**config.mk**
```make
export PLATFORM = ihp-sg13g2
export DESIGN_NAME = mult_div_unit
export DESIGN_NICKNAME = d
export VERILOG_FILES = /design/src/rtl/mult_div_unit_pkg.sv /design/src/rtl/mult_div_unit.sv
export SDC_FILE = /design/constraint.sdc
export NUM_CORES = 1
export LEC_CHECK = 0
export BUFFER_PORTS_ARGS = -buffer_cell sg13g2_buf_2
export CORE_MARGIN = 20
export CORE_UTILIZATION = 50
export DETAILED_ROUTE_END_ITERATION = 10
export PLACE_DENSITY = 0.72
export SLEW_MARGIN = 20
export SYNTH_ARGS = -nofsm -noshare
export SYNTH_HDL_FRONTEND = slang
export SYNTH_SLANG_ARGS = --single-unit
```
**constraint.sdc**
```tcl
create_clock -name clock -period 4.5 [get_ports clock]
set_clock_uncertainty 0.15 [all_clocks]
set_input_delay 0.675 -clock clock [delete_from_list [all_inputs] [get_ports clock]]
set_output_delay 0.675 -clock clock [all_outputs]
set_load 0.005 [all_outputs]
```
**src/rtl/mult_div_unit_pkg.sv**
```systemverilog
// Shared encodings and helpers for the iterative multiply/divide unit.
// Op and state encodings plus the fixed iteration count.
package mult_div_unit_pkg;

    typedef enum logic [1:0] {
        MDU_MULT  = 2'b00,
        MDU_MULTU = 2'b01,
        MDU_DIV   = 2'b10,
        MDU_DIVU  = 2'b11
    } mdu_op_e;

    typedef enum logic [1:0] {
        MDU_IDLE = 2'b00,
        MDU_CALC = 2'b01,
        MDU_FIX  = 2'b10
    } mdu_state_e;

    localparam int MDU_ITERS = 32;

    function automatic logic [31:0] mag32(input logic [31:0] v,
                                          input logic       is_signed);
        return (is_signed && v[31]) ? (~v + 32'd1) : v;
    endfunction

endpackage

```
**src/rtl/mult_div_unit.sv**
```systemverilog
// Iterative 32-bit multiply/divide unit with architectural HI/LO.
// 33 cycles per operation: 32 CALC iterations plus one FIX write.
module mult_div_unit
    import mult_div_unit_pkg::*;
(
    input  logic        clock,
    input  logic        reset,
    input  logic        start,
    input  logic [1:0]  op,
    input  logic [31:0] operand_a,
    input  logic [31:0] operand_b,
    input  logic        mthi,
    input  logic        mtlo,
    input  logic [31:0] write_data,
    output logic        busy,
    output logic        done,
    output logic        div_by_zero,
    output logic [31:0] hi_out,
    output logic [31:0] lo_out
);

    localparam logic [4:0] LAST = 5'(MDU_ITERS - 1);

    mdu_state_e  state_q, state_d;
    logic        is_div_q, is_div_d;
    logic        neg_q, neg_d;
    logic        rneg_q, rneg_d;
    logic        bz_q, bz_d;
    logic [31:0] orig_a_q, orig_a_d;
    logic [31:0] opnd_q, opnd_d;
    logic [31:0] acc_q, acc_d;
    logic [31:0] wlo_q, wlo_d;
    logic [4:0]  cnt_q, cnt_d;
    logic [31:0] hi_q, hi_d;
    logic [31:0] lo_q, lo_d;
    logic        done_q, done_d;
    logic        dz_q, dz_d;

    mdu_op_e     op_e;
    logic        op_signed;
    logic        op_div;
    logic [31:0] mag_a, mag_b;
    logic [32:0] sum;
    logic [32:0] rem_sh;
    logic        ge;
    logic [63:0] prod, prod_fix;
    logic [31:0] quo_fix, rem_fix;
    logic [31:0] res_hi, res_lo;

    assign op_e      = mdu_op_e'(op);
    assign op_signed = (op_e == MDU_MULT) || (op_e == MDU_DIV);
    assign op_div    = (op_e == MDU_DIV) || (op_e == MDU_DIVU);
    assign mag_a     = mag32(operand_a, op_signed);
    assign mag_b     = mag32(operand_b, op_signed);

    // Sign correction and divide-by-zero override feed the FIX write
    assign prod     = {acc_q, wlo_q};
    assign prod_fix = neg_q ? (~prod + 64'd1) : prod;
    assign quo_fix  = neg_q ? (~wlo_q + 32'd1) : wlo_q;
    assign rem_fix  = rneg_q ? (~acc_q + 32'd1) : acc_q;

    always_comb begin
        res_hi = prod_fix[63:32];
        res_lo = prod_fix[31:0];
        if (is_div_q) begin
            if (bz_q) begin
                res_hi = orig_a_q;
                res_lo = 32'hFFFF_FFFF;
            end else begin
                res_hi = rem_fix;
                res_lo = quo_fix;
            end
        end
    end

    always_comb begin
        state_d  = state_q;
        is_div_d = is_div_q;
        neg_d    = neg_q;
        rneg_d   = rneg_q;
        bz_d     = bz_q;
        orig_a_d = orig_a_q;
        opnd_d   = opnd_q;
        acc_d    = acc_q;
        wlo_d    = wlo_q;
        cnt_d    = cnt_q;
        hi_d     = hi_q;
        lo_d     = lo_q;
        done_d   = 1'b0;
        dz_d     = dz_q;
        sum      = '0;
        rem_sh   = '0;
        ge       = 1'b0;
        unique case (state_q)
            MDU_IDLE: begin
                if (start) begin
                    state_d  = MDU_CALC;
                    is_div_d = op_div;
                    neg_d    = op_signed & (operand_a[31] ^ operand_b[31]);
                    rneg_d   = op_signed & operand_a[31];
                    bz_d     = (operand_b == 32'd0);
                    orig_a_d = operand_a;
                    opnd_d   = op_div ? mag_b : mag_a;
                    wlo_d    = op_div ? mag_a : mag_b;
                    acc_d    = '0;
                    cnt_d    = '0;
                    dz_d     = 1'b0;
                end else begin
                    if (mthi) hi_d = write_data;
                    if (mtlo) lo_d = write_data;
                end
            end
            MDU_CALC: begin
                if (is_div_q) begin
                    rem_sh = {acc_q, wlo_q[31]};
                    ge     = (rem_sh >= {1'b0, opnd_q});
                    acc_d  = ge ? 32'(rem_sh - {1'b0, opnd_q})
                                : rem_sh[31:0];
                    wlo_d  = {wlo_q[30:0], ge};
                end else begin
                    sum   = {1'b0, acc_q}
                          + (wlo_q[0] ? {1'b0, opnd_q} : 33'd0);
                    acc_d = sum[32:1];
                    wlo_d = {sum[0], wlo_q[31:1]};
                end
                cnt_d = cnt_q + 5'd1;
                if (cnt_q == LAST) state_d = MDU_FIX;
            end
            MDU_FIX: begin
                hi_d    = res_hi;
                lo_d    = res_lo;
                done_d  = 1'b1;
                dz_d    = is_div_q & bz_q;
                state_d = MDU_IDLE;
            end
            default: state_d = MDU_IDLE;
        endcase
    end

    always_ff @(posedge clock or posedge reset) begin
        if (reset) begin
            state_q  <= MDU_IDLE;
            is_div_q <= 1'b0;
            neg_q    <= 1'b0;
            rneg_q   <= 1'b0;
            bz_q     <= 1'b0;
            orig_a_q <= '0;
            opnd_q   <= '0;
            acc_q    <= '0;
            wlo_q    <= '0;
            cnt_q    <= '0;
            hi_q     <= '0;
            lo_q     <= '0;
            done_q   <= 1'b0;
            dz_q     <= 1'b0;
        end else begin
            state_q  <= state_d;
            is_div_q <= is_div_d;
            neg_q    <= neg_d;
            rneg_q   <= rneg_d;
            bz_q     <= bz_d;
            orig_a_q <= orig_a_d;
            opnd_q   <= opnd_d;
            acc_q    <= acc_d;
            wlo_q    <= wlo_d;
            cnt_q    <= cnt_d;
            hi_q     <= hi_d;
            lo_q     <= lo_d;
            done_q   <= done_d;
            dz_q     <= dz_d;
        end
    end

    assign busy        = (state_q != MDU_IDLE);
    assign done        = done_q;
    assign div_by_zero = dz_q;
    assign hi_out      = hi_q;
    assign lo_out      = lo_q;

endmodule

```
==> reports/metrics.csv, run 1 <==
stage,metric,value,unit
timing,setup_viol,0,
final_layout,syn_to_final_growth,5.56,%
grt,grt_overflow,0,
routing,routed_wl,91.0,mm
setup_path,worstPathRequired,4510,ps
worst_hold_path,holdCritPathClass,register to register,
setup_path,cpPeakStageDelay,380,ps
synthesis,synth.area.top_cells,"dfrbpq_1 (30%), o21ai_1 (8.8%), xnor2_1 (6.7%)",
timing,tightest_slew,590,ps
synthesis,synth_top_area_share,29.6,%
synthesis,synthTopCellsByCount,"o21ai_1 (330), nand2_1 (282), buf_1 (232)",
routing,drtIter0Drc,1699,
timing,hold_viol,0,
clock_tree,ctsHtreeMaxLevel,2,
die,tap-cell-count,0,
die,rows,68,
final_layout,diodes,0,
timing,finalMaxSlewViolations,0,
grt,antenna_found_initial,0,
clock_tree,ctsHoldBuffers,0,
die,start_util,50.7,%
final_layout,final_net_count,2874,
timing,setup-tns-final,0,ps
clock_tree,cts_setup_buffers,0,
setup_path,r2r.worst_path.cells,14,
placed_design,hpwlAfterDp,75.4,mm
setup_path,crit_path_max_fanout,8,
die,die_y,300,um
clock_tree,cts_sinks,205,
routing,vias_per_cell,7.06,
clock_tree,clock_path_buffers,3,
setup_path,critPathKind,register to register,
die,boundaryPins,170,
routing,drc,0,
worst_hold_path,hold_end,hi_out[15],
clock_tree,clkTransAtPathRegs,30,ps
grt,grt_start_max_net_pins,9,
grt,grt_pass1_vias,18639,
routing,wl_per_cell,32.8,um
clock_tree,insertion_delay,310,ps
setup_path,cp_cell_sequence,"buf_1, or3_1, nor4_2, nand4_1, nor2_2, nand2_1, or2_1, or4_1, nor2_1, nand2b_1, or2_1, nor2_1, mux2_1, a221oi_1",
synthesis,ys_warn_count,1,
timing,fin_crit,3510,ps
routing,ant_nets,0,
timing,fmaxAchievable,285,MHz
die,die_x,300,um
worst_hold_path,min_from,hi_out[15],
grt,track_usage,12.8,%
setup_path,slowest_stage,nand4_1,
routing,vias,19582,
setup_path,critPathTopFamily,simple AND/OR/NAND/NOR gates,
routing,drtPass1Iterations,5,
final_layout,layout-drive-gt1-share,8.23,%
synthesis,synthFlopType,dfrbpq_1,
final_layout,fill_cells,3870,
synthesis,syn_inst,2622,
placed_design,gp_congestion,0.573,
die,core,66900,um2
status,status,"complete, no violations",
final_layout,final_core_util,53.5,%
setup_path,cp.arrival,3520,ps
placed_design,numPortBuffers,169,
setup_path,r2r_slack,990,ps
synthesis,ys_seq_elements,205,
synthesis,yosysTopAreaCell,dfrbpq_1,
synthesis,synth_seq_area_share,29.6,%
clock_tree,cts_tree,built,
clock_tree,ctsRootBufferMaster,buf_8,
clock_tree,cts_buffers,31,
setup_path,critPathCaptureType,register,
timing,drv_fanout,0,
worst_hold_path,hold_depth,2,
job,drv_cap,0,
timing,timing.hold.ws,138,ps
power,ir_drop,0.00908,V
timing,slew_headroom,76.5,%
clock_tree,post_cts_resized,0,
setup_path,worstReg2RegStart,acc_q[1],
grt,grt_pass1_wl,135,mm
setup_path,reg2reg_to,hi_out[31],
synthesis,syn_nets,2725,
die,die-area,90200,um2
power,power_leakage,2120,nW
synthesis,avgSynthCellArea,12.9,um2
setup_path,start_kind,register,
synthesis,netlist-cell-type-count,36,
synthesis,yosysMostFrequentCell,o21ai_1,
power,p_per_area,332,nW/um2
synthesis,synth_area,33900,um2
setup_path,crit_buf_inv,1,
timing,period_share,78.0,%
timing,rsz0062_at_grt,false,
==> sequential cells by signal (all words and copies together) (netlist names), 2 cells and up <==
name / flops
acc_q: 32
lo_out: 32
opnd_q: 32
orig_a_q: 32
wlo_q: 32
hi_out: 32
state_q: 2
cnt_q: 5
==> worst max-delay path by stage <==
| stage | from | to | slack [ps] | cells after the start |
|---|---|---|---|---|
| finish | acc_q[1] | hi_out[31] | 990 | 14 |
| global route | acc_q[1] | hi_out[31] | 720 | 14 |
| CTS | opnd_q[0] | acc_q[3] | 1060 | 17 |
| detailed placement | operand_a[0] | wlo_q[31] | 940 | 16 |
| global placement | operand_a[0] | wlo_q[29] | 1050 | 16 |
| floorplan | operand_a[0] | wlo_q[29] | 1420 | 18 |
==> worst min-delay path, delay by kind of cell, from the launching register on <==
| family | cells | cell delay [ps] |
|---|---|---|
| AO/OA/AOI/OAI | 1 | 40 |
| flip-flops | 1 | 170 |
| AND/OR/NAND/NOR | 1 | 40 |
==> layout by cell type (no fill, tap or decap), types with 7 or more instances in the layout <==
| cell type | count |
|---|---|
| buf_1 | 282 |
| nor4_2 | 11 |
| or2_1 | 38 |
| dfrbpq_1 | 205 |
| or4_1 | 7 |
| and4_1 | 7 |
| a21o_1 | 71 |
| nor2_1 | 215 |
| and2_1 | 34 |
| buf_16 | 28 |
| nand3_1 | 73 |
| nand2_1 | 282 |
| a221oi_1 | 86 |
| nand4_1 | 34 |
| inv_1 | 122 |
| and3_1 | 9 |
| nand3b_1 | 12 |
| a21oi_1 | 193 |
| xnor2_1 | 156 |
| o21ai_1 | 330 |
| mux2_1 | 77 |
| a22oi_1 | 53 |
| nor4_1 | 25 |
| or3_1 | 10 |
| buf_2 | 171 |
| nand2b_1 | 49 |
| nor2b_1 | 55 |
| xor2_1 | 67 |
| nor3_1 | 52 |
==> final cells by class <==
type,instances,area [um2],area share [%]
inverter,125,686,1.92
multi-input combinational,1955,20100,56.0
timing repair buffer,453,3600,10.1
clock buffer,34,1410,3.94
sequential,205,10000,28.1
==> per-layer routing <==
layer   routed length (um)  vias to the layer above  GRT usage (%)  share of wire, %
Metal3               42200                      957           21.3                46
Metal4                6560                       27           1.13               7.2
Metal2               42100                     9233           29.7                46
Metal5                 234                        -         0.0496              0.26
Metal1                   -                     9365              -                 -
==> cell families (layout without fill, tap and decap cells) <==
family          Yosys count  in the layout  synth area share (%)
compound gates          735            735                  22.1
xor+xnor                223            223                  9.55
buf+inv                 462            612                  11.2
flops                   205            205                  29.6
mux                      77             77                  4.12
simple gates            920            920                  23.4
==> through the flow <==
stage | setup WS (ps) | cells | instance area, um2 | power [mW]
final | 990 | 2772 | 35800 | 11.9
after global routing | 719 | 2772 | 35800 | 12.6
after CTS | 1060 | 2772 | 35800 | 11.7
after detailed placement | 940 | 2738 | 34400 | 10.2
after global placement | 1050 | 2738 | 34400 | 10.0
after floorplan | 1420 | 2622 | 33900 | 8.83
==> power breakdown <==
| group | internal [mW] | switching [mW] | total, mW |
|---|---|---|---|
| clock | 0.996 | 0.564 | 1.56 |
| sequential | 3.73 | 0.642 | 4.37 |
| combinational | 2.43 | 3.52 | 5.95 |
Note: power is estimated with default switching activity, not from simulation.
==> run 2, diff against run 1 <==
Settings changed: ABC_AREA set to 1, PLACE_DENSITY 0.72 to 0.69.
Clock period 4.5 ns to 3.65 ns, I/O delays scaled along.
==> run 2 against run 1 <==
Against the previous run: the run now ends with setup timing unresolved; clock-buffer cell count stayed put; final cell count is 9.3% higher; design area hardly changed; sequential share of layout area hardly changed; die area is 9.9% lower; combinational power is 17% higher; critical endpoint is now lo_out[4]; highest routed layer unchanged.
==> reports/metrics.csv, run 2 <==
stage,metric,value,unit
routing,drc,0,
setup_path,critPathKind,register to register,
synthesis,netlist-cell-type-count,31,
setup_path,cpPeakStageDelay,190,ps
placed_design,gp_congestion,0.551,
clock_tree,ctsHtreeMaxLevel,2,
setup_path,cp.arrival,3850,ps
grt,use_metal4,0.751,%
timing,setup-tns-final,-849,ps
final_layout,regArea,10100,um2
routing,routed_wl,83.7,mm
final_layout,multi_input_area,17100,um2
setup_path,worst_path_most_repeated_cell,buf_1,
timing,hold_viol,0,
die,die_y,285,um
timing,rsz0062_at_grt,true,
grt,antenna_found_initial,0,
synthesis,synth_area,30000,um2
clock_tree,cts_tree,built,
timing,setup_viol,17,
placed_design,numPortBuffers,169,
routing,wl_per_cell,27.6,um
clock_tree,clock_path_buffers,3,
setup_path,worstReg2RegStart,wlo_q[0],
die,boundaryPins,170,
timing,tightest_slew,460,ps
job,drv_cap,0,
synthesis,synth_seq_area_share,33.4,%
synthesis,yosysMostFrequentCell,nand2_1,
grt,track_usage,12.8,%
timing,fin_crit,3830,ps
timing,final.setup.worst_slack,-182,ps
clock_tree,cts_buffers,31,
die,core,59200,um2
final_layout,fill_cells,3361,
clock_tree,insertion_delay,310,ps
final_layout,mostFrequentLayoutCell,buf_1,
die,rows,64,
power,ir_drop,0.0102,V
routing,drtPass1Iterations,5,
die,start_util,50.7,%
routing,vias_per_cell,6.47,
grt,grtUsagemetal3,20.3,%
final_layout,final_core_util,60.5,%
final_layout,layout_common_cells,"buf_1 (456), nand2_1 (315), inv_1 (301), a21oi_1 (299), o21ai_1 (298)",
power,p_total,14.1,mW
routing,vias,19583,
placed_design,hpwlAfterDp,66.6,mm
clock_tree,clkTransAtPathRegs,30,ps
timing,finalMaxSlewViolations,0,
synthesis,synthTopCellsByCount,"nand2_1 (363), a21oi_1 (326), inv_1 (309)",
worst_hold_path,holdCritPathClass,register to register,
grt,grt_overflow,0,
synthesis,syn_inst,2549,
synthesis,synth_top_area_share,33.4,%
synthesis,synth.area.top_cells,"dfrbpq_1 (33%), a21oi_1 (9.8%), o21ai_1 (9.0%)",
setup_path,start_kind,register,
worst_hold_path,hold_depth,2,
timing,period_share,105,%
setup_path,r2r.worst_path.cells,49,
routing,drtIter0Drc,1391,
grt,grt_util_metal2,31.5,%
synthesis,avgSynthCellArea,11.8,um2
timing,slew_headroom,81.7,%
final_layout,layout-drive-gt1-share,13.1,%
grt,grt_pass1_vias,18568,
setup_path,crit_path_max_fanout,2,
die,die-area,81300,um2
grt,grt_busiest_layer,Metal2,
synthesis,ys_seq_elements,205,
setup_path,reg2reg_to,lo_out[4],
status,violations,setup timing,
clock_tree,ctsRootBufferMaster,buf_8,
synthesis,synthFlopType,dfrbpq_1,
synthesis,ys_warn_count,1,
power,power_leakage,1640,nW
power,p_per_area,394,nW/um2
setup_path,r2r_slack,-180,ps
timing,fmaxAchievable,261,MHz
final_layout,diodes,0,
synthesis,yosysTopAreaCell,dfrbpq_1,
final_layout,syn_to_final_growth,19.2,%
grt,grt_start_max_net_pins,9,
setup_path,critPathCaptureType,register,
synthesis,syn_nets,2652,
timing,drv_fanout,0,
worst_hold_path,min_from,lo_out[2],
die,die_x,285,um
grt,grt_pass1_wl,124,mm
setup_path,worstPathRequired,3660,ps
worst_hold_path,hold_end,lo_out[2],
clock_tree,cts_sinks,205,
final_layout,final_net_count,3131,
die,tap-cell-count,0,
setup_path,slowest_stage,dfrbpq_2,
status,status,"finished, violations left",
routing,ant_nets,0,
[run 2: worst max path at each step]
stage                            start    endpoint  slack, ps  cells past startpoint
after floorplan           operand_b[2]   wlo_q[30]        110                     33
after global placement    operand_b[2]   wlo_q[31]       -210                     31
after detailed placement  operand_b[2]   wlo_q[31]       -370                     31
after CTS                     wlo_q[0]  hi_out[17]        -70                     43
after global routing          wlo_q[0]  hi_out[17]       -430                     43
final                         wlo_q[0]   lo_out[4]       -180                     49
[run 2: logic make-up after synthesis]
family	synth area share (%)
simple gates	25.4
flops	33.4
xor+xnor	4.74
mux	0.0604
buf+inv	11.0
compound gates	25.4
[run 2: report_power, final]
group | total, mW | switching [mW] | internal (mW)
sequential | 5.18 | 0.632 | 4.54
combinational | 6.98 | 4.13 | 2.86
clock | 1.94 | 0.708 | 1.23
total | 14.1 | 5.47 | 8.63
[run 2: critical path, delay by kind of cell, from the launching register on]
kind                   cells  cell delay [ps]
DFF                        1              190
buffers and inverters     44             2900
AOI/OAI and AO/OA          1              120
and+or+nand+nor            4              340
[run 2: routing by layer]
| metal | routed length [um] | up-vias |
|---|---|---|
| Metal1 | - | 9588 |
| Metal2 | 41500 | 9134 |
| Metal3 | 36000 | 848 |
| Metal4 | 6100 | 13 |
| Metal5 | 34 | - |
[run 2: area by class of cell]
type / instances / area share [%]
inverters: 316 / 4.92
clock buffers: 34 / 3.94
flip-flops and latches: 205 / 28.1
multi-input cells: 1815 / 47.9
repair buffers: 659 / 15.2
[run 2: metrics by stage]
step	hold slack, ps	area (um2)	setup slack, ps	instances
3_5_place_dp	141	32800	-367	2876
2_1_floorplan	116	30000	110	2549
4_1_cts	149	34600	-69.4	2961
3_3_place_gp	128	32800	-206	2876
5_1_grt	162	35800	-428	3029
6_report	147	35800	-182	3029
[run 2: timing repair]
| item | CTS | global route |
|---|---|---|
| resized for setup | 12 | 156 |
| setup buffers | 51 | 81 |
| hold buffers | 0 | 0 |
| hold endpoints to repair | 0 | 0 |
| pin swaps | 9 | 53 |
| endpoints found under the setup margin | 30 | 78 |
==> run 3, diff against run 2 <==
Settings changed: SKIP_CTS_REPAIR_TIMING set to 1.
==> run 3 against run 2 <==
Against the previous run: the flow still finishes with violations (setup timing); final cell count decreased by 1.4%; wire length decreased by 1.2%; power decreased by 0.93%; utilization decreased by 0.64 points.
==> reports/metrics.csv, run 3 (same netlist as run 2, synthesis figures left out) <==
stage,metric,value,unit
die,die-area,81300,um2
job,drv_cap,0,
placed_design,placed_area,32800,um2
setup_path,start_kind,register,
setup_path,critPathKind,register to register,
placed_design,hpwlAfterDp,66.6,mm
setup_path,cp.arrival,3820,ps
routing,vias_per_cell,6.44,
worst_hold_path,holdCritPathClass,register to register,
placed_design,gp_congestion,0.551,
routing,vias,19247,
placed_design,numPortBuffers,169,
final_layout,mostFrequentLayoutCell,buf_1,
timing,hold_viol,0,
setup_path,worstReg2RegStart,wlo_q[1],
setup_path,worstPathRequired,3660,ps
die,die_x,285,um
status,status,"finished, violations left",
worst_hold_path,min_from,lo_out[2],
final_layout,final_net_count,3089,
clock_tree,cts_sinks,205,
setup_path,cpPeakStageDelay,190,ps
timing,drv_fanout,0,
clock_tree,ctsHtreeMaxLevel,2,
final_layout,finalInstanceArea,35400,um2
worst_hold_path,hold_depth,2,
power,ir_drop,0.0101,V
clock_tree,clock_path_buffers,3,
setup_path,crit_path_max_fanout,8,
power,clock_power_share,13.9,%
setup_path,cp-startpoint,wlo_q[1],
final_layout,layout_common_cells,"buf_1 (415), nand2_1 (322), a21oi_1 (306), inv_1 (302), o21ai_1 (298)",
power,swShare,38.7,%
setup_path,r2r.worst_path.cells,44,
power,pwr-share-comb,49.1,%
clock_tree,cts_buffers,31,
grt,grt_pass1_wl,122,mm
grt,grt_overflow,0,
timing,finalMaxSlewViolations,0,
die,tap-cell-count,0,
grt,antenna_found_initial,0,
routing,drtPass1Iterations,5,
die,die_y,285,um
grt,track_usage,12.6,%
die,boundaryPins,170,
grt,grt_start_max_net_pins,9,
setup_path,r2r_slack,-160,ps
die,rows,64,
power,p_int,8.56,mW
setup_path,slowest_stage,dfrbpq_2,
routing,wl_per_cell,27.7,um
grt,grt_pass1_vias,18239,
final_layout,syn_to_final_growth,18.0,%
routing,drc,0,
timing,setup_viol,24,
power,p_sw,5.40,mW
clock_tree,insertion_delay,310,ps
routing,drtIter0Drc,1349,
final_layout,layout-drive-gt1-share,12.7,%
clock_tree,cts_tree,built,
clock_tree,clkTransAtPathRegs,30,ps
routing,routed_wl,82.7,mm
timing,period_share,104,%
die,core,59200,um2
setup_path,critPathCaptureType,register,
setup_path,reg2reg_to,hi_out[30],
power,p_seq_share,37.0,%
timing,rsz0062_at_grt,true,
timing,fin_crit,3810,ps
timing,slew_headroom,83.5,%
timing,tightest_slew,413,ps
routing,ant_nets,0,
timing,final.setup.worst_slack,-158,ps
final_layout,diodes,0,
final_layout,final_core_util,59.8,%
setup_path,endpoint,hi_out[30],
power,power_leakage,1660,nW
status,violations,setup timing,
setup_path,worst_path_most_repeated_cell,nor2_2,
power,p_per_area,394,nW/um2
timing,fmaxAchievable,263,MHz
die,start_util,50.7,%
clock_tree,ctsRootBufferMaster,buf_8,
## run 3: worst max-delay path, delay by kind of cell, from the launching register on
family	cells	cell delay, ps
buffers and inverters	11	570
AO/OA/AOI/OAI	5	500
flip-flops	1	190
AND/OR/NAND/NOR	28	2240
## run 3: area by class of cell
cell class / instances / area [um2]
Clock buffer: 34 / 1410
Fill cell: 3404 / 23800
Inverter: 316 / 1760
Multi-Input combinational cell: 1815 / 17100
Sequential cell: 205 / 10100
Timing Repair Buffer: 617 / 5120
## run 3: worst min-delay path by stage
stage,end,slack [ps]
after floorplan,cnt_q[1],120
after global placement,cnt_q[1],130
after detailed placement,cnt_q[1],140
after CTS,cnt_q[1],150
after global routing,lo_out[6],160
final,lo_out[2],150
## run 3: layer usage
| layer | wire (um) | track usage (%) | vias to the layer above |
|---|---|---|---|
| Metal1 | - | - | 9498 |
| Metal4 | 5770 | 0.432 | 18 |
| Metal2 | 41300 | 31.2 | 8954 |
| Metal5 | 60 | 0 | - |
| Metal3 | 35500 | 20.0 | 777 |
## run 3: power by group through the flow
stage | Clock (mW) | Combinational, mW | Sequential (mW)
after detailed placement | 0 | 6.17 | 5.17
after floorplan | 0 | 4.57 | 4.78
after global placement | 0 | 6.02 | 5.16
after CTS | 1.93 | 6.21 | 5.15
final | 1.93 | 6.86 | 5.17
after global routing | 2.01 | 7.61 | 5.25
## run 3: metrics by stage
step | power (mW) | setup TNS [ps] | hold WS (ps) | setup slack (ps) | instances
finish | 14.0 | -2180 | 146 | -158 | 2987
global route | 14.9 | -11950 | 162 | -440 | 2987
detailed placement | 11.3 | -4150 | 141 | -367 | 2876
global placement | 11.2 | -1130 | 128 | -206 | 2876
CTS | 13.3 | -2010 | 149 | -152 | 2910
floorplan | 9.35 | 0 | 116 | 110 | 2549
